**src/rtl/hog_out_pio.sv**
```systemverilog
// Purpose   : Avalon-MM output port driving a 32-bit word from the HPS to the HOG pipeline.
// Latency   : register writes take effect on the next clk edge; readdata is registered (1 cycle).
// Backpress : with HS_EN=1 a word is held on out_port until out_valid & out_ready; later writes drop.
//
// Ports:
//   clk, reset_n         system clock, asynchronous active-low reset
//   address, chipselect  Avalon-MM word address and slave select
//   write_n, writedata   active-low write strobe and write data
//   readdata             registered read data (updated every clock from address)
//   out_port             output word to the fabric
//   out_valid, out_ready valid/ready handshake towards the HOG pipeline
//   irq                  level interrupt, IRQ_EN & DONE (registered)
//
// Register map (word addresses):
//   0 DATA     R/W  reads return out_port
//   1 STATUS   bit0 PENDING (RO), bit1 OVERRUN (W1C), bit2 DONE (W1C)
//   2 CONTROL  R/W  bit0 HS_EN, bit1 IRQ_EN
//   4 OUTSET   WO   out_port | writedata
//   5 OUTCLEAR WO   out_port & ~writedata
//   3, 6, 7         read 0, writes ignored

module hog_out_pio #(
   parameter int unsigned           DATA_WIDTH  = 32,
   parameter logic [DATA_WIDTH-1:0] RESET_VALUE = '0
) (
   input  logic                  clk,
   input  logic                  reset_n,
   input  logic [2:0]            address,
   input  logic                  chipselect,
   input  logic                  write_n,
   input  logic [31:0]           writedata,
   output logic [31:0]           readdata,
   output logic [DATA_WIDTH-1:0] out_port,
   output logic                  out_valid,
   input  logic                  out_ready,
   output logic                  irq
);

   localparam logic [2:0] ADDR_DATA     = 3'd0;
   localparam logic [2:0] ADDR_STATUS   = 3'd1;
   localparam logic [2:0] ADDR_CONTROL  = 3'd2;
   localparam logic [2:0] ADDR_OUTSET   = 3'd4;
   localparam logic [2:0] ADDR_OUTCLEAR = 3'd5;

   typedef enum logic [0:0] {
      ST_IDLE    = 1'b0,
      ST_PENDING = 1'b1
   } state_t;

   // ------------------------------------------------------------------
   // State
   // ------------------------------------------------------------------
   state_t                  state_q,    state_d;
   logic [DATA_WIDTH-1:0]   out_port_q, out_port_d;
   logic                    done_q,     done_d;
   logic                    overrun_q,  overrun_d;
   logic                    hs_en_q,    hs_en_d;
   logic                    irq_en_q,   irq_en_d;
   logic                    irq_q,      irq_d;
   logic [31:0]             readdata_q, readdata_d;

   // ------------------------------------------------------------------
   // Bus decode
   // ------------------------------------------------------------------
   logic                    wr;
   logic                    data_wr;
   logic                    status_wr;
   logic                    control_wr;
   logic [DATA_WIDTH-1:0]   wdata_trunc;
   logic [DATA_WIDTH-1:0]   next_word;
   logic                    done_set;
   logic                    overrun_set;

   assign wr          = chipselect & ~write_n;
   assign data_wr     = wr & ((address == ADDR_DATA) ||
                              (address == ADDR_OUTSET) ||
                              (address == ADDR_OUTCLEAR));
   assign status_wr   = wr & (address == ADDR_STATUS);
   assign control_wr  = wr & (address == ADDR_CONTROL);
   assign wdata_trunc = writedata[DATA_WIDTH-1:0];

   // Candidate value for out_port from whichever data register is written.
   always_comb begin
      next_word = wdata_trunc;
      case (address)
         ADDR_OUTSET:   next_word = out_port_q | wdata_trunc;
         ADDR_OUTCLEAR: next_word = out_port_q & ~wdata_trunc;
         default:       next_word = wdata_trunc;
      endcase
   end

   // ------------------------------------------------------------------
   // Control register
   // ------------------------------------------------------------------
   always_comb begin
      hs_en_d  = hs_en_q;
      irq_en_d = irq_en_q;
      if (control_wr) begin
         hs_en_d  = writedata[0];
         irq_en_d = writedata[1];
      end
   end

   // ------------------------------------------------------------------
   // Handshake FSM and out_port
   // ------------------------------------------------------------------
   always_ff @(posedge clk or negedge reset_n) begin
      if (!reset_n) begin
         state_q    <= ST_IDLE;
         out_port_q <= RESET_VALUE;
      end else begin
         state_q    <= state_d;
         out_port_q <= out_port_d;
      end
   end

   always_comb begin
      state_d     = state_q;
      out_port_d  = out_port_q;
      done_set    = 1'b0;
      overrun_set = 1'b0;
      case (state_q)
         ST_IDLE: begin
            // In direct mode the FSM never leaves IDLE, so this also covers HS_EN=0.
            if (data_wr) begin
               out_port_d = next_word;
               if (hs_en_q) begin
                  state_d = ST_PENDING;
               end
            end
         end
         ST_PENDING: begin
            if (out_ready) begin
               done_set = 1'b1;
               // A write coinciding with acceptance becomes the next pending word.
               if (data_wr) begin
                  out_port_d = next_word;
               end else begin
                  state_d = ST_IDLE;
               end
            end else if (data_wr) begin
               // Word still owned by the fabric: drop the write, flag it.
               overrun_set = 1'b1;
            end
            // Turning off the handshake abandons the pending word but keeps out_port.
            if (!hs_en_d) begin
               state_d = ST_IDLE;
            end
         end
         default: state_d = ST_IDLE;
      endcase
   end

   // ------------------------------------------------------------------
   // Sticky status bits: a set event in the same cycle as W1C wins.
   // ------------------------------------------------------------------
   always_comb begin
      done_d    = done_q;
      overrun_d = overrun_q;
      if (status_wr && writedata[2]) begin
         done_d = 1'b0;
      end
      if (status_wr && writedata[1]) begin
         overrun_d = 1'b0;
      end
      if (done_set) begin
         done_d = 1'b1;
      end
      if (overrun_set) begin
         overrun_d = 1'b1;
      end
   end

   // irq follows the registered status/control, so it trails them by one cycle.
   assign irq_d = irq_en_q & done_q;

   always_ff @(posedge clk or negedge reset_n) begin
      if (!reset_n) begin
         done_q    <= 1'b0;
         overrun_q <= 1'b0;
         hs_en_q   <= 1'b0;
         irq_en_q  <= 1'b0;
         irq_q     <= 1'b0;
      end else begin
         done_q    <= done_d;
         overrun_q <= overrun_d;
         hs_en_q   <= hs_en_d;
         irq_en_q  <= irq_en_d;
         irq_q     <= irq_d;
      end
   end

   // ------------------------------------------------------------------
   // Read path: sampled every clock from address, chipselect ignored.
   // ------------------------------------------------------------------
   always_comb begin
      readdata_d = '0;
      case (address)
         ADDR_DATA:    readdata_d[DATA_WIDTH-1:0] = out_port_q;
         ADDR_STATUS:  readdata_d[2:0] = {done_q, overrun_q, (state_q == ST_PENDING)};
         ADDR_CONTROL: readdata_d[1:0] = {irq_en_q, hs_en_q};
         default:      readdata_d = '0;
      endcase
   end

   always_ff @(posedge clk or negedge reset_n) begin
      if (!reset_n) begin
         readdata_q <= '0;
      end else begin
         readdata_q <= readdata_d;
      end
   end

   // ------------------------------------------------------------------
   // Outputs
   // ------------------------------------------------------------------
   assign readdata  = readdata_q;
   assign out_port  = out_port_q;
   assign out_valid = (state_q == ST_PENDING);
   assign irq       = irq_q;

endmodule

```
**config.mk**
```make
export PLATFORM = asap7
export DESIGN_NAME = hog_out_pio
export DESIGN_NICKNAME = d
export VERILOG_FILES = /design/src/rtl/hog_out_pio.sv
export SDC_FILE = /design/constraint.sdc
export NUM_CORES = 1
export LEC_CHECK = 0
export BUFFER_PORTS_ARGS = -buffer_cell BUFx2_ASAP7_75t_R
export CORE_AREA = 2 2 15.3 12.9
export CORNER = TC
export DETAILED_ROUTE_END_ITERATION = 7
export DIE_AREA = 0 0 17.3 14.9
export GPL_TIMING_DRIVEN = 1
export PLACE_DENSITY_LB_ADDON = 0.08
export REMOVE_ABC_BUFFERS = 1
export SYNTH_ARGS = -nofsm -noshare
export SYNTH_HDL_FRONTEND = slang
export SYNTH_SLANG_ARGS = --single-unit
```
**constraint.sdc**
```tcl
# times in ps, capacitances in fF
create_clock -name clk -period 220 [get_ports clk]
set_input_delay 0 -clock clk [delete_from_list [all_inputs] [get_ports clk]]
set_output_delay 0 -clock clk [all_outputs]
set_load 3 [all_outputs]
```
**asap7_excerpts/config.mk**
```make
# Some lines of asap7/config.mk
# The design's config.mk overrides what is set with ?=.
export DONT_USE_CELLS          = *x1p*_ASAP7* *xp*_ASAP7*
export DONT_USE_CELLS          += SDF* ICG*
export IO_PLACER_H             ?= M4
export IO_PLACER_V             ?= M5
export PLACE_DENSITY ?= 0.60
export MIN_ROUTING_LAYER       ?= M2
export MIN_CLK_ROUTING_LAYER   ?= M4
export MAX_ROUTING_LAYER       ?= M7
```
**asap7_excerpts/tech.lef**
```lef
# Some lines of asap7/lef/asap7_tech_1x_201209.lef
LAYER M1
  TYPE ROUTING ;
  DIRECTION VERTICAL ;
  PITCH 0.036 ;
  WIDTH 0.018 ;
END M1
LAYER M2
  TYPE ROUTING ;
  DIRECTION HORIZONTAL ;
  WIDTH 0.018 ;
  PITCH 0.045 0.036 ;
END M2
LAYER M3
  TYPE ROUTING ;
  DIRECTION VERTICAL ;
  PITCH 0.036 ;
  WIDTH 0.018 ;
END M3
LAYER M4
  TYPE ROUTING ;
  DIRECTION HORIZONTAL ;
  PITCH 0.048 ;
  WIDTH 0.024 ;
END M4
LAYER M5
  TYPE ROUTING ;
  DIRECTION VERTICAL ;
  PITCH 0.048 ;
  WIDTH 0.024 ;
END M5
LAYER M6
  TYPE ROUTING ;
  DIRECTION HORIZONTAL ;
  PITCH 0.064 ;
  WIDTH 0.032 ;
END M6
LAYER M7
  TYPE ROUTING ;
  DIRECTION VERTICAL ;
  PITCH 0.064 ;
  WIDTH 0.032 ;
  TYPE ROUTING ;
  DIRECTION VERTICAL ;
END M7
# Some lines of asap7/lef/asap7sc7p5t_28_R_1x_220121a.lef
SITE asap7sc7p5t
  CLASS CORE ;
  SIZE 0.054 BY 0.270 ;
END asap7sc7p5t
```
**asap7_excerpts/setRC.tcl**
```tcl
# Some lines of asap7/setRC.tcl
# Resistance in kohm and capacitance in fF, per um of wire. Final timing uses extracted values instead.
set_layer_rc -layer M2 -resistance 4.62311E-02 -capacitance 1.84542E-01
set_layer_rc -layer M3 -resistance 3.63251E-02 -capacitance 1.53955E-01
set_layer_rc -layer M4 -resistance 2.03083E-02 -capacitance 1.89434E-01
set_layer_rc -layer M5 -resistance 1.93005E-02 -capacitance 1.71593E-01
set_layer_rc -layer M6 -resistance 1.18619E-02 -capacitance 1.76146E-01
set_layer_rc -layer M7 -resistance 1.25311E-02 -capacitance 1.47030E-01
set_wire_rc -signal -resistance 3.23151E-02 -capacitance 1.73323E-01
set_wire_rc -clock -resistance 5.13971E-02 -capacitance 1.44549E-01
```
**asap7_excerpts/cells.lib**
```liberty
/* Excerpt of the cell library that the flow read, with its values unchanged. Cells: for some kinds
   of gate, the type with the most instances after synthesis of run 1. Some cells of the worst setup
   path after layout of run 1 are included. Delay tables are given for some arcs of that path, cut
   to the rows and columns near its slews and loads. Further tables are examples, with their first
   few index points only. Units and nominal conditions, the same in each file, are given once. Other
   cells, attributes and tables are omitted. */
/* asap7/lib/NLDM/asap7sc7p5t_INVBUF_RVT_TT_nldm_220122.lib.gz */
library (asap7sc7p5t_INVBUF_RVT_TT_nldm_211120) {
  delay_model : table_lookup;
  capacitive_load_unit (1,ff);
  leakage_power_unit : "1pW";
  time_unit : "1ps";
  voltage_unit : "1V";
  nom_temperature : 25;
  nom_voltage : 0.7;
  operating_conditions (PVT_0P7V_25C) {
    process : 1;
    temperature : 25;
    voltage : 0.7;
  }
  lu_table_template (delay_template_7x7_x1) {
    variable_1 : input_net_transition;
    variable_2 : total_output_net_capacitance;
  }
  cell (BUFx2_ASAP7_75t_R) {
    area : 0.0729;
    pin (Y) {
      direction : output;
      function : "A";
      max_capacitance : 92.16;
      timing () {
        related_pin : "A";
        timing_sense : positive_unate;
        timing_type : combinational;
        cell_rise (delay_template_7x7_x1) {
          index_1 ("5, 10, 20, 40");
          index_2 ("1.44, 2.88");
          values ( \
            "17.1391, 20.4947", \
            "18.9382, 22.2233", \
            "22.2077, 25.515", \
            "27.6291, 31.04" \
          );
        }
        cell_fall (delay_template_7x7_x1) {
          index_1 ("5, 10, 20, 40");
          index_2 ("1.44, 2.88");
          values ( \
            "18.469, 21.5177", \
            "20.1543, 23.2247", \
            "23.8343, 26.8191", \
            "30.2713, 33.4216" \
          );
        }
      }
    }
    pin (A) {
      direction : input;
      capacitance : 0.534279;
      rise_capacitance : 0.534279;
      fall_capacitance : 0.53423;
    }
  }
  cell (INVx1_ASAP7_75t_R) {
    area : 0.04374;
    leakage_power () {
      value : 51.1588;
    }
    pin (Y) {
      direction : output;
      function : "!A";
      max_capacitance : 46.08;
    }
    pin (A) {
      direction : input;
      capacitance : 0.619928;
      rise_capacitance : 0.619928;
      fall_capacitance : 0.619647;
    }
  }
}
/* asap7/lib/NLDM/asap7sc7p5t_OA_RVT_TT_nldm_211120.lib.gz */
library (asap7sc7p5t_OA_RVT_TT_nldm_211120) {
  lu_table_template (delay_template_7x7_x1) {
    variable_1 : input_net_transition;
    variable_2 : total_output_net_capacitance;
  }
  cell (OAI21x1_ASAP7_75t_R) {
    area : 0.11664;
    pin (Y) {
      direction : output;
      function : "(!A1 * !A2) + (!B)";
      max_capacitance : 46.08;
      timing () {
        related_pin : "A2";
        timing_sense : negative_unate;
        timing_type : combinational;
        cell_rise (delay_template_7x7_x1) {
          index_1 ("5, 10");
          index_2 ("0.72, 1.44");
          values ( \
            "10.3322, 13.1683", \
            "11.6909, 14.5349" \
          );
        }
      }
    }
    pin (A1) {
      direction : input;
      capacitance : 1.1124;
      rise_capacitance : 1.1124;
      fall_capacitance : 1.09705;
    }
    pin (A2) {
      direction : input;
      capacitance : 0.952497;
      rise_capacitance : 0.952497;
      fall_capacitance : 0.952422;
    }
    pin (B) {
      direction : input;
      capacitance : 1.25069;
      rise_capacitance : 1.24855;
      fall_capacitance : 1.25069;
    }
  }
}
/* asap7/lib/NLDM/asap7sc7p5t_SEQ_RVT_TT_nldm_220123.lib */
library (asap7sc7p5t_SEQ_RVT_TT_nldm_220123) {
  lu_table_template (delay_template_7x7) {
    variable_1 : input_net_transition;
    variable_2 : total_output_net_capacitance;
  }
  power_lut_template (passive_power_template_7x1) {
    variable_1 : input_transition_time;
  }
  cell (DFFASRHQNx1_ASAP7_75t_R) {
    area : 0.37908;
    leakage_power () {
      value : 288.555;
    }
    pin (QN) {
      direction : output;
      function : "IQN";
      max_capacitance : 46.08;
      timing () {
        related_pin : "CLK";
        timing_sense : non_unate;
        timing_type : rising_edge;
        cell_fall (delay_template_7x7) {
          index_1 ("10, 20, 40");
          index_2 ("1.44, 2.88");
          values ( \
            "59.8579, 68.9454", \
            "63.2169, 72.3062", \
            "68.8819, 77.9739" \
          );
        }
      }
    }
    pin (CLK) {
      direction : input;
      capacitance : 0.462899;
      rise_capacitance : 0.462899;
      fall_capacitance : 0.461096;
      internal_power () {
        when : "(!D * !RESETN * !SETN * !QN)";
        rise_power (passive_power_template_7x1) {
          index_1 ("5, 10");
          values ( \
            "0.267014, 0.264108" \
          );
        }
      }
    }
    pin (D) {
      direction : input;
      capacitance : 0.561679;
      rise_capacitance : 0.561679;
      fall_capacitance : 0.558755;
    }
    pin (RESETN) {
      direction : input;
      capacitance : 0.73979;
      rise_capacitance : 0.73979;
      fall_capacitance : 0.737324;
    }
    pin (SETN) {
      direction : input;
      capacitance : 1.07945;
      rise_capacitance : 1.07724;
      fall_capacitance : 1.07945;
    }
    ff (IQN,IQNN) {
      clear : "!SETN";
      clocked_on : "CLK";
      next_state : "!D";
      preset : "!RESETN";
    }
  }
}
/* asap7/lib/NLDM/asap7sc7p5t_SIMPLE_RVT_TT_nldm_211120.lib.gz */
library (asap7sc7p5t_SIMPLE_RVT_TT_nldm_211120) {
  lu_table_template (delay_template_7x7_x1) {
    variable_1 : input_net_transition;
    variable_2 : total_output_net_capacitance;
  }
  cell (AND4x1_ASAP7_75t_R) {
    area : 0.10206;
    pin (Y) {
      direction : output;
      function : "(A * B * C * D)";
      max_capacitance : 46.08;
      timing () {
        related_pin : "C";
        timing_sense : positive_unate;
        timing_type : combinational;
        cell_rise (delay_template_7x7_x1) {
          index_1 ("5, 10, 20");
          index_2 ("0.72, 1.44");
          values ( \
            "29.1227, 33.2844", \
            "30.149, 34.2981", \
            "31.9729, 36.1195" \
          );
        }
      }
    }
    pin (A) {
      direction : input;
      capacitance : 0.59462;
      rise_capacitance : 0.593463;
      fall_capacitance : 0.59462;
    }
    pin (B) {
      direction : input;
      capacitance : 0.552521;
      rise_capacitance : 0.552521;
      fall_capacitance : 0.541169;
    }
    pin (C) {
      direction : input;
      capacitance : 0.549304;
      rise_capacitance : 0.549304;
      fall_capacitance : 0.53609;
    }
    pin (D) {
      direction : input;
      capacitance : 0.567779;
      rise_capacitance : 0.567779;
      fall_capacitance : 0.554802;
    }
  }
  cell (NOR2x1_ASAP7_75t_R) {
    area : 0.08748;
    leakage_power () {
      value : 82.0628;
    }
    pin (Y) {
      direction : output;
      function : "(!A * !B)";
      max_capacitance : 46.08;
    }
    pin (A) {
      direction : input;
      capacitance : 1.00136;
      rise_capacitance : 0.963743;
      fall_capacitance : 1.00136;
    }
    pin (B) {
      direction : input;
      capacitance : 1.01718;
      rise_capacitance : 1.01718;
      fall_capacitance : 1.01471;
    }
  }
  cell (OR4x1_ASAP7_75t_R) {
    area : 0.10206;
    pin (Y) {
      direction : output;
      function : "(A) + (B) + (C) + (D)";
      max_capacitance : 46.08;
      timing () {
        related_pin : "D";
        timing_sense : positive_unate;
        timing_type : combinational;
        cell_fall (delay_template_7x7_x1) {
          index_1 ("20, 40");
          index_2 ("0.72, 1.44");
          values ( \
            "39.549, 43.6281", \
            "42.9612, 47.0284" \
          );
        }
      }
    }
    pin (A) {
      direction : input;
      capacitance : 0.596175;
      rise_capacitance : 0.596175;
      fall_capacitance : 0.592498;
    }
    pin (B) {
      direction : input;
      capacitance : 0.551855;
      rise_capacitance : 0.541074;
      fall_capacitance : 0.551855;
    }
    pin (C) {
      direction : input;
      capacitance : 0.547777;
      rise_capacitance : 0.537029;
      fall_capacitance : 0.547777;
    }
    pin (D) {
      direction : input;
      capacitance : 0.567232;
      rise_capacitance : 0.554792;
      fall_capacitance : 0.567232;
    }
  }
}
```
; ---- Yosys cells after proc, flatten, opt, wreduce, memory -nomap -nowiden
; Cells that the tools add are included.
[word_totals]
register_bits = 70
in_bits = 40
elab_cells = 52
[op_classes]
n_eq_ne = 5
mux = 22
n_bitwise = 10
n_reduce_logical = 7
[ops]
columns = operator, n
row1 = $pmux 32 s2, 2
row2 = $mux 32, 2
row3 = $and 32x32->32, 1
row4 = $not 32->32, 1
row5 = $or 32x32->32, 1
row6 = $mux 29, 1
row7 = $mux 1, 14
row8 = $eq 3x3->1 const B, 2
row9 = $pmux 2 s3, 1
row10 = $and 1x1->1, 5
row11 = $pmux 1 s2, 2
row12 = $reduce_bool 2->1, 2
row13 = $eq 3x1->1 const B, 1
row14 = $eq 3x2->1 const B, 1
row15 = $logic_not 3->1, 1
row16 = $logic_and 1x1->1, 2
row17 = $logic_or 1x1->1, 2
row18 = $ne 2x2->1 const B, 1
row19 = $not 1->1, 2

; ---- Longest topological paths before layout
; Gate-level depths: netlist of run 1.
[logic_depth]
depth_word = 8
depth_mapped = 6

; ---- Worst setup path after synthesis of run 1
; OpenSTA, ideal clock, no wires.
[synth_path]
kind = flip-flop to flip-flop
start = register state_q (netlist: out_valid)
end = register out_port_q[30] (netlist: out_port[30])
setup_ps = 20.6
t_arrival_ps = 194.1
slack_ps = 5.3
stages_incl_launch_ff = 5
n_path_buf = 1
synth_period_minus_slack_ps = 214.7
path_cell_list = DFFASRHQNx1 -> OA211x2 -> BUFx2 -> AND4x1 -> AO221x2
[synth_via]
elab_chain_len = 2
elab_cells_between_ends = 3
[synth_lines]
columns = element, line_no
row1 = from (decl), 53  ; state_t state_q, state_d;
row2 = from (signal assigned), 112  ; state_q <= state_d;
row3 = $not 1->1, n/a
row4 = $pmux 32 s2, 122  ; case (state_q)
row5 = to (signal assigned), 113  ; out_port_q <= out_port_d;
row6 = to (decl), 54  ; logic [DATA_WIDTH-1:0] out_port_q, out_port_d;
; Parallel ways exist; a longest one is shown, timed or not.
; A chain may end at the register's enable or synchronous reset.

; ---- Worst setup path after layout of run 1
[layout_path]
start = register hs_en_q
end = register state_q (netlist: out_valid)
[layout_via]
elab_chain_len = 3
elab_cells_between_ends = 5
[layout_lines]
columns = element, line_no
row1 = from (decl), 57  ; logic hs_en_q, hs_en_d;
row2 = from (signal assigned), 187  ; hs_en_q <= hs_en_d;
row3 = $mux 1 (on tied branches), "98, 127"
row4 = $mux 1 (on tied branches), "146, 125"
row5 = $pmux 1 s2 (*), 122
row6 = via state_d, 53
; Mark *: on every way through the listed nets, which the timed path passes. The rest lies on a longest branch.

; ---- Use of the excerpt's cells after synthesis of run 1
[synth_cells_by_type]
columns = lib_cell, n, area_um2
row1 = INVx1, 72, 3.149
row2 = DFFASRHQNx1, 70, 26.536
row3 = NOR2x1, 64, 5.599
row4 = AND4x1, 34, 3.470
row5 = BUFx2, 16, 1.166
row6 = OAI21x1, 2, 0.233
row7 = OR4x1, 1, 0.102
row8 = other types (15), 65, 8.486
row9 = total, 324, 48.741

; ---- Slew, load and delay along the final worst setup path of run 1
; Extracted parasitics: loads include the wires, and delays are computed at the effective capacitance, not at the whole load.
[layout_launch]
kind = flip-flop to flip-flop
launch_clk_at_ps = 63.0
[layout_arcs]
columns = lib_cell, arc, edges, input_wire_delay_ps, input_transition_ps, load_fF, cell_delay_ps
row1 = DFFASRHQNx1, CLK -> QN, rise -> fall, 0.0, 22.0, 2.77, 72.1
row2 = OR4x1, D -> Y, fall -> fall, 0.2, 37.7, 0.64, 42.1
row3 = BUFx2, A -> Y, fall -> fall, 0.1, 13.3, 1.01, 20.4
row4 = OAI21x1, A2 -> Y, fall -> rise, 0.1, 8.2, 0.74, 11.2
row5 = BUFx2, A -> Y, rise -> rise, 0.1, 16.7, 0.70, 19.4
row6 = AND4x1, C -> Y, rise -> rise, 0.1, 7.6, 0.88, 30.5
[layout_capture]
t_arrival_ps = 259.5
required_time_ps = 267.9
slack_ps = 8.4

==> results.yml, run 1 <==
detailed_routing:
  drcViolationCount: 0
  drt-pass1-iter-count: 4
  drt_iter0_markers: 132
  wire_per_inst_um: 1.92
  totalWireLength_mm: 1.35
  ant_nets: 0
  viasPerCell: 6.03
  vias: 4218
cts:
  clkTransAtPathRegs_ps: 22
  htree_levels: 3
  cts_setup_buffers: 0
  cts_sinks: 70
  numCtsBuffers: 9
  clockRootBuffer: "BUFx4"
  clk-insertion-delay-late_ps: 63
  clockBufferDepth: 2
  ctsResizeCount: 0
  cts_tree: "built"
grt:
  grt_first_pass_wirelength_mm: 2.08
  grt_pass1_vias: 3968
  grt_start_max_net_pins: 56
  grt_use_total_pct: 6.32
  gr-total-overflow: 0
placed_design:
  placed_area_um2: 61.3
  gp_congestion: 0.538
  dp_hpwl_um: 939
  io_buffers: 105
critical_path:
  cp-start-kind: "flop"
  endpoint_kind: "flop"
  cp.arrival_ps: 259
  cp-startpoint: "hs_en_q"
  r2r_slack_ps: 8
  ff2ff_path_depth: 5
  crit_end: "out_valid"
  path_class: "flop to flop"
  cp_max_fo: 3
  timing.rr.start: "hs_en_q"
  timing.rr.end: "out_valid"
  required_ps: 268
die:
  coreArea_um2: 139
  num_io_pins: 106
  initial_core_util_pct: 35.0
  die_h_um: 14.9
  dieArea_um2: 258
  die_x_um: 17.3
  rows: 39
synth:
  synth_top_area_share_pct: 54.4
  synth_seq_area_share_pct: 54.4
  synth_area_um2: 48.7
  synth_area_per_cell_um2: 0.150
  synthTopCellsByArea: "DFFASRHQNx1 54%, NOR2x1 11%, AO221x2 11%"
  yosys_warnings: 1
  synthCells: 324
  synth_cell_types: 22
  synth_top_area_cell: "DFFASRHQNx1"
  ys_ff_latch: 70
power_and_ir_drop:
  netSwitchingFraction_pct: 37.8
  p_leak_nw: 46.7
  vdd_drop_max_mv: 5.39
  powerDensity_mw_per_mm2: 16300
  power.switching_mw: 0.437
  power.internal_mw: 0.721
  seqPwrFrac_pct: 41.4
  comb_power_share_pct: 37.9
  clockPowerShare_pct: 20.7
sta:
  clock_skew_ps: 3.54
  finalSetupViolCount: 0
  slew_headroom_pct: 55.5
  hold_viol_final: 0
  clock.fmax_mhz: 4730
  drv_slew: 0
  tightest_slew_ps: 142
  period_share_pct: 96.2
  period_minus_slack_ps: 212
  rsz0062_at_grt: "false"
finish:
  diodes: 0
  fin_util_pct: 51.1
  drive_gt1_share_pct: 46.9
  area_delta_synth_final_pct: 46.1
  fill_cells: 819
  final_cell_area_um2: 71.2
  num-nets-final: 658
min_path:
  hp-class: "input pin to flop"
  hold_path_depth: 5
run:
  drv_cap: 0
outcome:
  status: "finished, final reports clean"
-- cells in the final DEF, fill, tap and decap left out, types with 3 or more instances in the layout --
cell type    count
OA211x2          3
BUFx6f           3
NOR2x1          64
TIEHIx1         70
AND4x1          34
BUFx4            9
DFFASRHQNx1     70
BUFx2          223
NAND2x1          6
BUFx3           11
OR3x1            3
OA21x2           4
AO221x2         32
INVx1           72
-- flip-flops by register name, summed over array words and instances (netlist names) --
| register | cells |
|---|---|
| done_q | 1 |
| hs_en_q | 1 |
| irq | 1 |
| irq_en_q | 1 |
| out_port | 32 |
| out_valid | 1 |
| overrun_q | 1 |
| readdata | 32 |
-- worst min path at each step --
stage,start,endpoint
detailed placement,reset_n,readdata[0]
global route,writedata[17],out_port[17]
CTS,writedata[30],out_port[30]
finish,writedata[3],out_port[3]
floorplan,reset_n,done_q
global placement,reset_n,done_q
-- power groups by stage --
stage	Combinational (mW)	Sequential, mW	Clock [mW]
after floorplan	0.247	0.478	0
after global placement	0.384	0.486	0
after detailed placement	0.387	0.487	0
after CTS	0.444	0.479	0.245
after global routing	0.464	0.485	0.258
final	0.439	0.479	0.240
-- synthesized netlist by cell type --
cell type    count
INVx1           72
DFFASRHQNx1     70
NOR2x1          64
AND4x1          34
AO221x2         32
BUFx2           16
NAND2x1          6
BUFx6f           4
OA21x2           4
OA211x2          3
OR3x1            3
AND2x2           2
AND3x1           2
AO21x1           2
AOI21x1          2
OAI21x1          2
AND5x1           1
BUFx3            1
OR3x2            1
OR4x1            1
OR5x1            1
TIEHIx1          1
-- routing by layer --
layer / track usage, % / wire length (um)
M7: 0 / 0
M2: 13.4 / 508
M6: 0 / 0
M3: 12.3 / 635
M5: 1.95 / 56
M4: 3.39 / 146
-- logic make-up after synthesis --
group	count (synthesis)	share of synthesized area, %
simple gates	115	21.8
flops	70	54.4
other cells	1	0.0897
compound gates	45	13.4
buf+inv	93	10.2
-- through the flow --
stage | power (mW) | cells | setup TNS (ps) | setup WS, ps | hold slack, ps
5_1_grt | 1.21 | 700 | 0 | 3.85 | 0.390
6_report | 1.16 | 700 | 0 | 8.40 | 3.30
3_3_place_gp | 0.870 | 569 | 0 | 21.2 | 12.1
3_5_place_dp | 0.874 | 569 | 0 | 18.0 | 12.6
4_1_cts | 1.17 | 696 | 0 | 11.0 | 0.579
2_1_floorplan | 0.726 | 372 | -179 | -5.57 | -21.2
-- critical path, cell delays in order (launching register included) --
cell and delay [ps]:
DFFASRHQNx1 72, OR4x1 42, BUFx2 20, OAI21x1 11, BUFx2 19, AND4x1 31
-- layout make-up --
type	instances	area, um2	area share (%)
multi-input cells	160	17.2	24.1
well taps	78	2.27	3.19
inverters	72	3.15	4.42
tie cells	70	3.06	4.30
clock inverters	3	0.248	0.348
clock buffers	12	1.24	1.74
flip-flops and latches	70	26.5	37.3
repair buffers	235	17.5	24.6
-- timing repair --
action / 4_1_cts / 5_1_grt
hold endpoints to repair: 72 / 6
hold buffers: 112 / 4
setup endpoints to repair: 0 / 0
Power figures use the tool's default switching activity.
==> inputs of run 2 (changes only) <==
--- a/config.mk
+++ b/config.mk
@@ -6,8 +6,11 @@
 export NUM_CORES = 1
 export LEC_CHECK = 0
 export BUFFER_PORTS_ARGS = -buffer_cell BUFx2_ASAP7_75t_R
+export CELL_PAD_IN_SITES_DETAIL_PLACEMENT = 0
+export CELL_PAD_IN_SITES_GLOBAL_PLACEMENT = 1
 export CORE_AREA = 2 2 15.3 12.9
 export CORNER = TC
+export CTS_CLUSTER_DIAMETER = 50
 export DETAILED_ROUTE_END_ITERATION = 7
 export DIE_AREA = 0 0 17.3 14.9
 export GPL_TIMING_DRIVEN = 1
==> run 2 against run 1 <==
  * First-iteration DRC count up 2.3%
  * Clock skew up 0.065 ps
  * Sequential power about the same
  * Utilization up 0.37 points
  * Clock power up 25%
  * Critical path type unchanged
  * Via count up 0.17%
  * Cell area up 0.72%
==> results.yml, run 2 (synthesized netlist as in run 1, its figures left out) <==
outcome:
  status: "finished, final reports clean"
cts:
  clk-insertion-delay-late_ps: 64
  clockBufferDepth: 2
  cts_sinks: 70
  htree_levels: 3
  numCtsBuffers: 9
  cts_tree: "built"
  clockRootBuffer: "BUFx4"
  clkTransAtPathRegs_ps: 23
  cts_setup_buffers: 0
die:
  initial_core_util_pct: 35.0
  die_h_um: 14.9
  dieArea_um2: 258
  die_x_um: 17.3
  num_io_pins: 106
  rows: 39
  coreArea_um2: 139
critical_path:
  endpoint_kind: "flop"
  cp_cell_sequence: "OR4x1 -> BUFx2 -> OAI21x1 -> BUFx2 -> AND4x1"
  timing.rr.end: "out_valid"
  path_class: "flop to flop"
  cp_slowest_cell: "DFFASRHQNx1"
  slowest_delay_ps: 72
  cp-start-kind: "flop"
  ff2ff_path_depth: 5
  cp_max_fo: 3
  required_ps: 266
  cp.arrival_ps: 258
  r2r_slack_ps: 8
  crit_top_cell: "BUFx2"
  timing.rr.start: "hs_en_q"
detailed_routing:
  drcViolationCount: 0
  m2_length_um: 534
  viasPerCell: 6.04
  wire_per_inst_um: 1.94
  wl_m3_um: 646
  dr_wl_m4_um: 114
  drt_iter0_markers: 135
  totalWireLength_mm: 1.36
  vias: 4225
  ant_nets: 0
  drt-pass1-iter-count: 4
sta:
  clock.fmax_mhz: 4720
  period_share_pct: 96.2
  fin_hold_ws_ps: 2.67
  drv_slew: 0
  hold_viol_final: 0
  finalSetupViolCount: 0
  rsz0062_at_grt: "false"
  tightest_slew_ps: 93.5
  clock_skew_ps: 3.61
  slew_headroom_pct: 70.8
  period_minus_slack_ps: 212
grt:
  busiest_layer: "M2"
  grt_start_max_net_pins: 28
  grtUsagem4_pct: 2.89
  grt_first_pass_wirelength_mm: 2.14
  use_m2_pct: 13.7
  gr-total-overflow: 0
  grt_use_total_pct: 6.47
  use_m3_pct: 12.6
  grt_pass1_vias: 4079
finish:
  diodes: 0
  num-nets-final: 656
  area_delta_synth_final_pct: 47.1
  layout.cells.most_common: "BUFx2"
  drive_gt1_share_pct: 46.9
  seq_area_um2: 26.5
  instances_no_fill: 699
  layout_common_cells: "219 x BUFx2, 72 x INVx1, 70 x DFFASRHQNx1, 70 x TIEHIx1, 64 x NOR2x1"
  multi_input_area_um2: 17.2
  fill_cells: 837
placed_design:
  io_buffers: 105
  place_inst: 570
  dp_hpwl_um: 933
  gp_congestion: 0.537
power_and_ir_drop:
  vdd_drop_max_mv: 4.79
  p_leak_nw: 47.7
  finalPower_mw: 1.22
  powerDensity_mw_per_mm2: 17000
min_path:
  hold_start: "writedata[4]"
  hp-class: "input pin to flop"
  hold_path_depth: 5
  holdPathEnd: "out_port[4]"
run:
  drv_cap: 0
==> run 2: cell count changes in the layout (fill, tap and decap cells not counted), sizes merged <==
cell  before  now
INV       75   73
BUF      247  248
==> run 2: report_power, final <==
part / internal, mW / switching [mW]
combinational: 0.216 / 0.223
sequential: 0.401 / 0.0777
clock: 0.163 / 0.137
total: 0.780 / 0.437
==> run 2: worst max-delay path by stage <==
stage | cells past startpoint | slack, ps | end | from
floorplan | 3 | -6 | out_port[0] | address[1]
global placement | 4 | 20 | out_port[6] | out_valid
detailed placement | 4 | 16 | out_port[22] | out_valid
CTS | 5 | 10 | out_valid | hs_en_q
global route | 5 | 5 | out_valid | hs_en_q
finish | 5 | 8 | out_valid | hs_en_q
==> run 2: per-layer routing <==
metal  vias to the layer above  share of wire (%)
M1                        1589                  -
M2                        2328                 39
M3                         235                 48
M4                          73                8.4
M5                           0                4.6
M6                           0                  0
M7                           -                  0
==> run 2: layout make-up <==
class / instances / area share [%]
clock inverter: 1 / 0.122
sequential: 70 / 37.0
inverter: 72 / 4.39
multi-input combinational: 160 / 24.0
tie: 70 / 4.27
timing repair buffer: 233 / 24.4
tap: 78 / 3.17
clock buffer: 15 / 2.68
==> run 2: timing repair <==
action | 4_1_cts | 5_1_grt
gates resized for setup | 0 | 0
hold buffers | 112 | 1
hold endpoints to repair | 94 | 1
==> run 2: stage by stage <==
step | TNS [ps] | area, um2 | setup slack [ps] | util [%]
after floorplan | -179 | 49.9 | -5.57 | -
after global placement | 0 | 61.5 | 20.3 | 44.1
after detailed placement | 0 | 61.5 | 16.0 | 44.1
after CTS | 0 | 71.6 | 9.91 | 51.4
after global routing | 0 | 71.7 | 4.72 | 51.5
final | 0 | 71.7 | 8.33 | 51.5
==> run 2: critical path, delay by kind of cell, from the launching register on <==
family,cells,cell delay [ps]
AOI/OAI and AO/OA,1,11
buffers and inverters,2,40
DFF,1,72
and+or+nand+nor,2,71
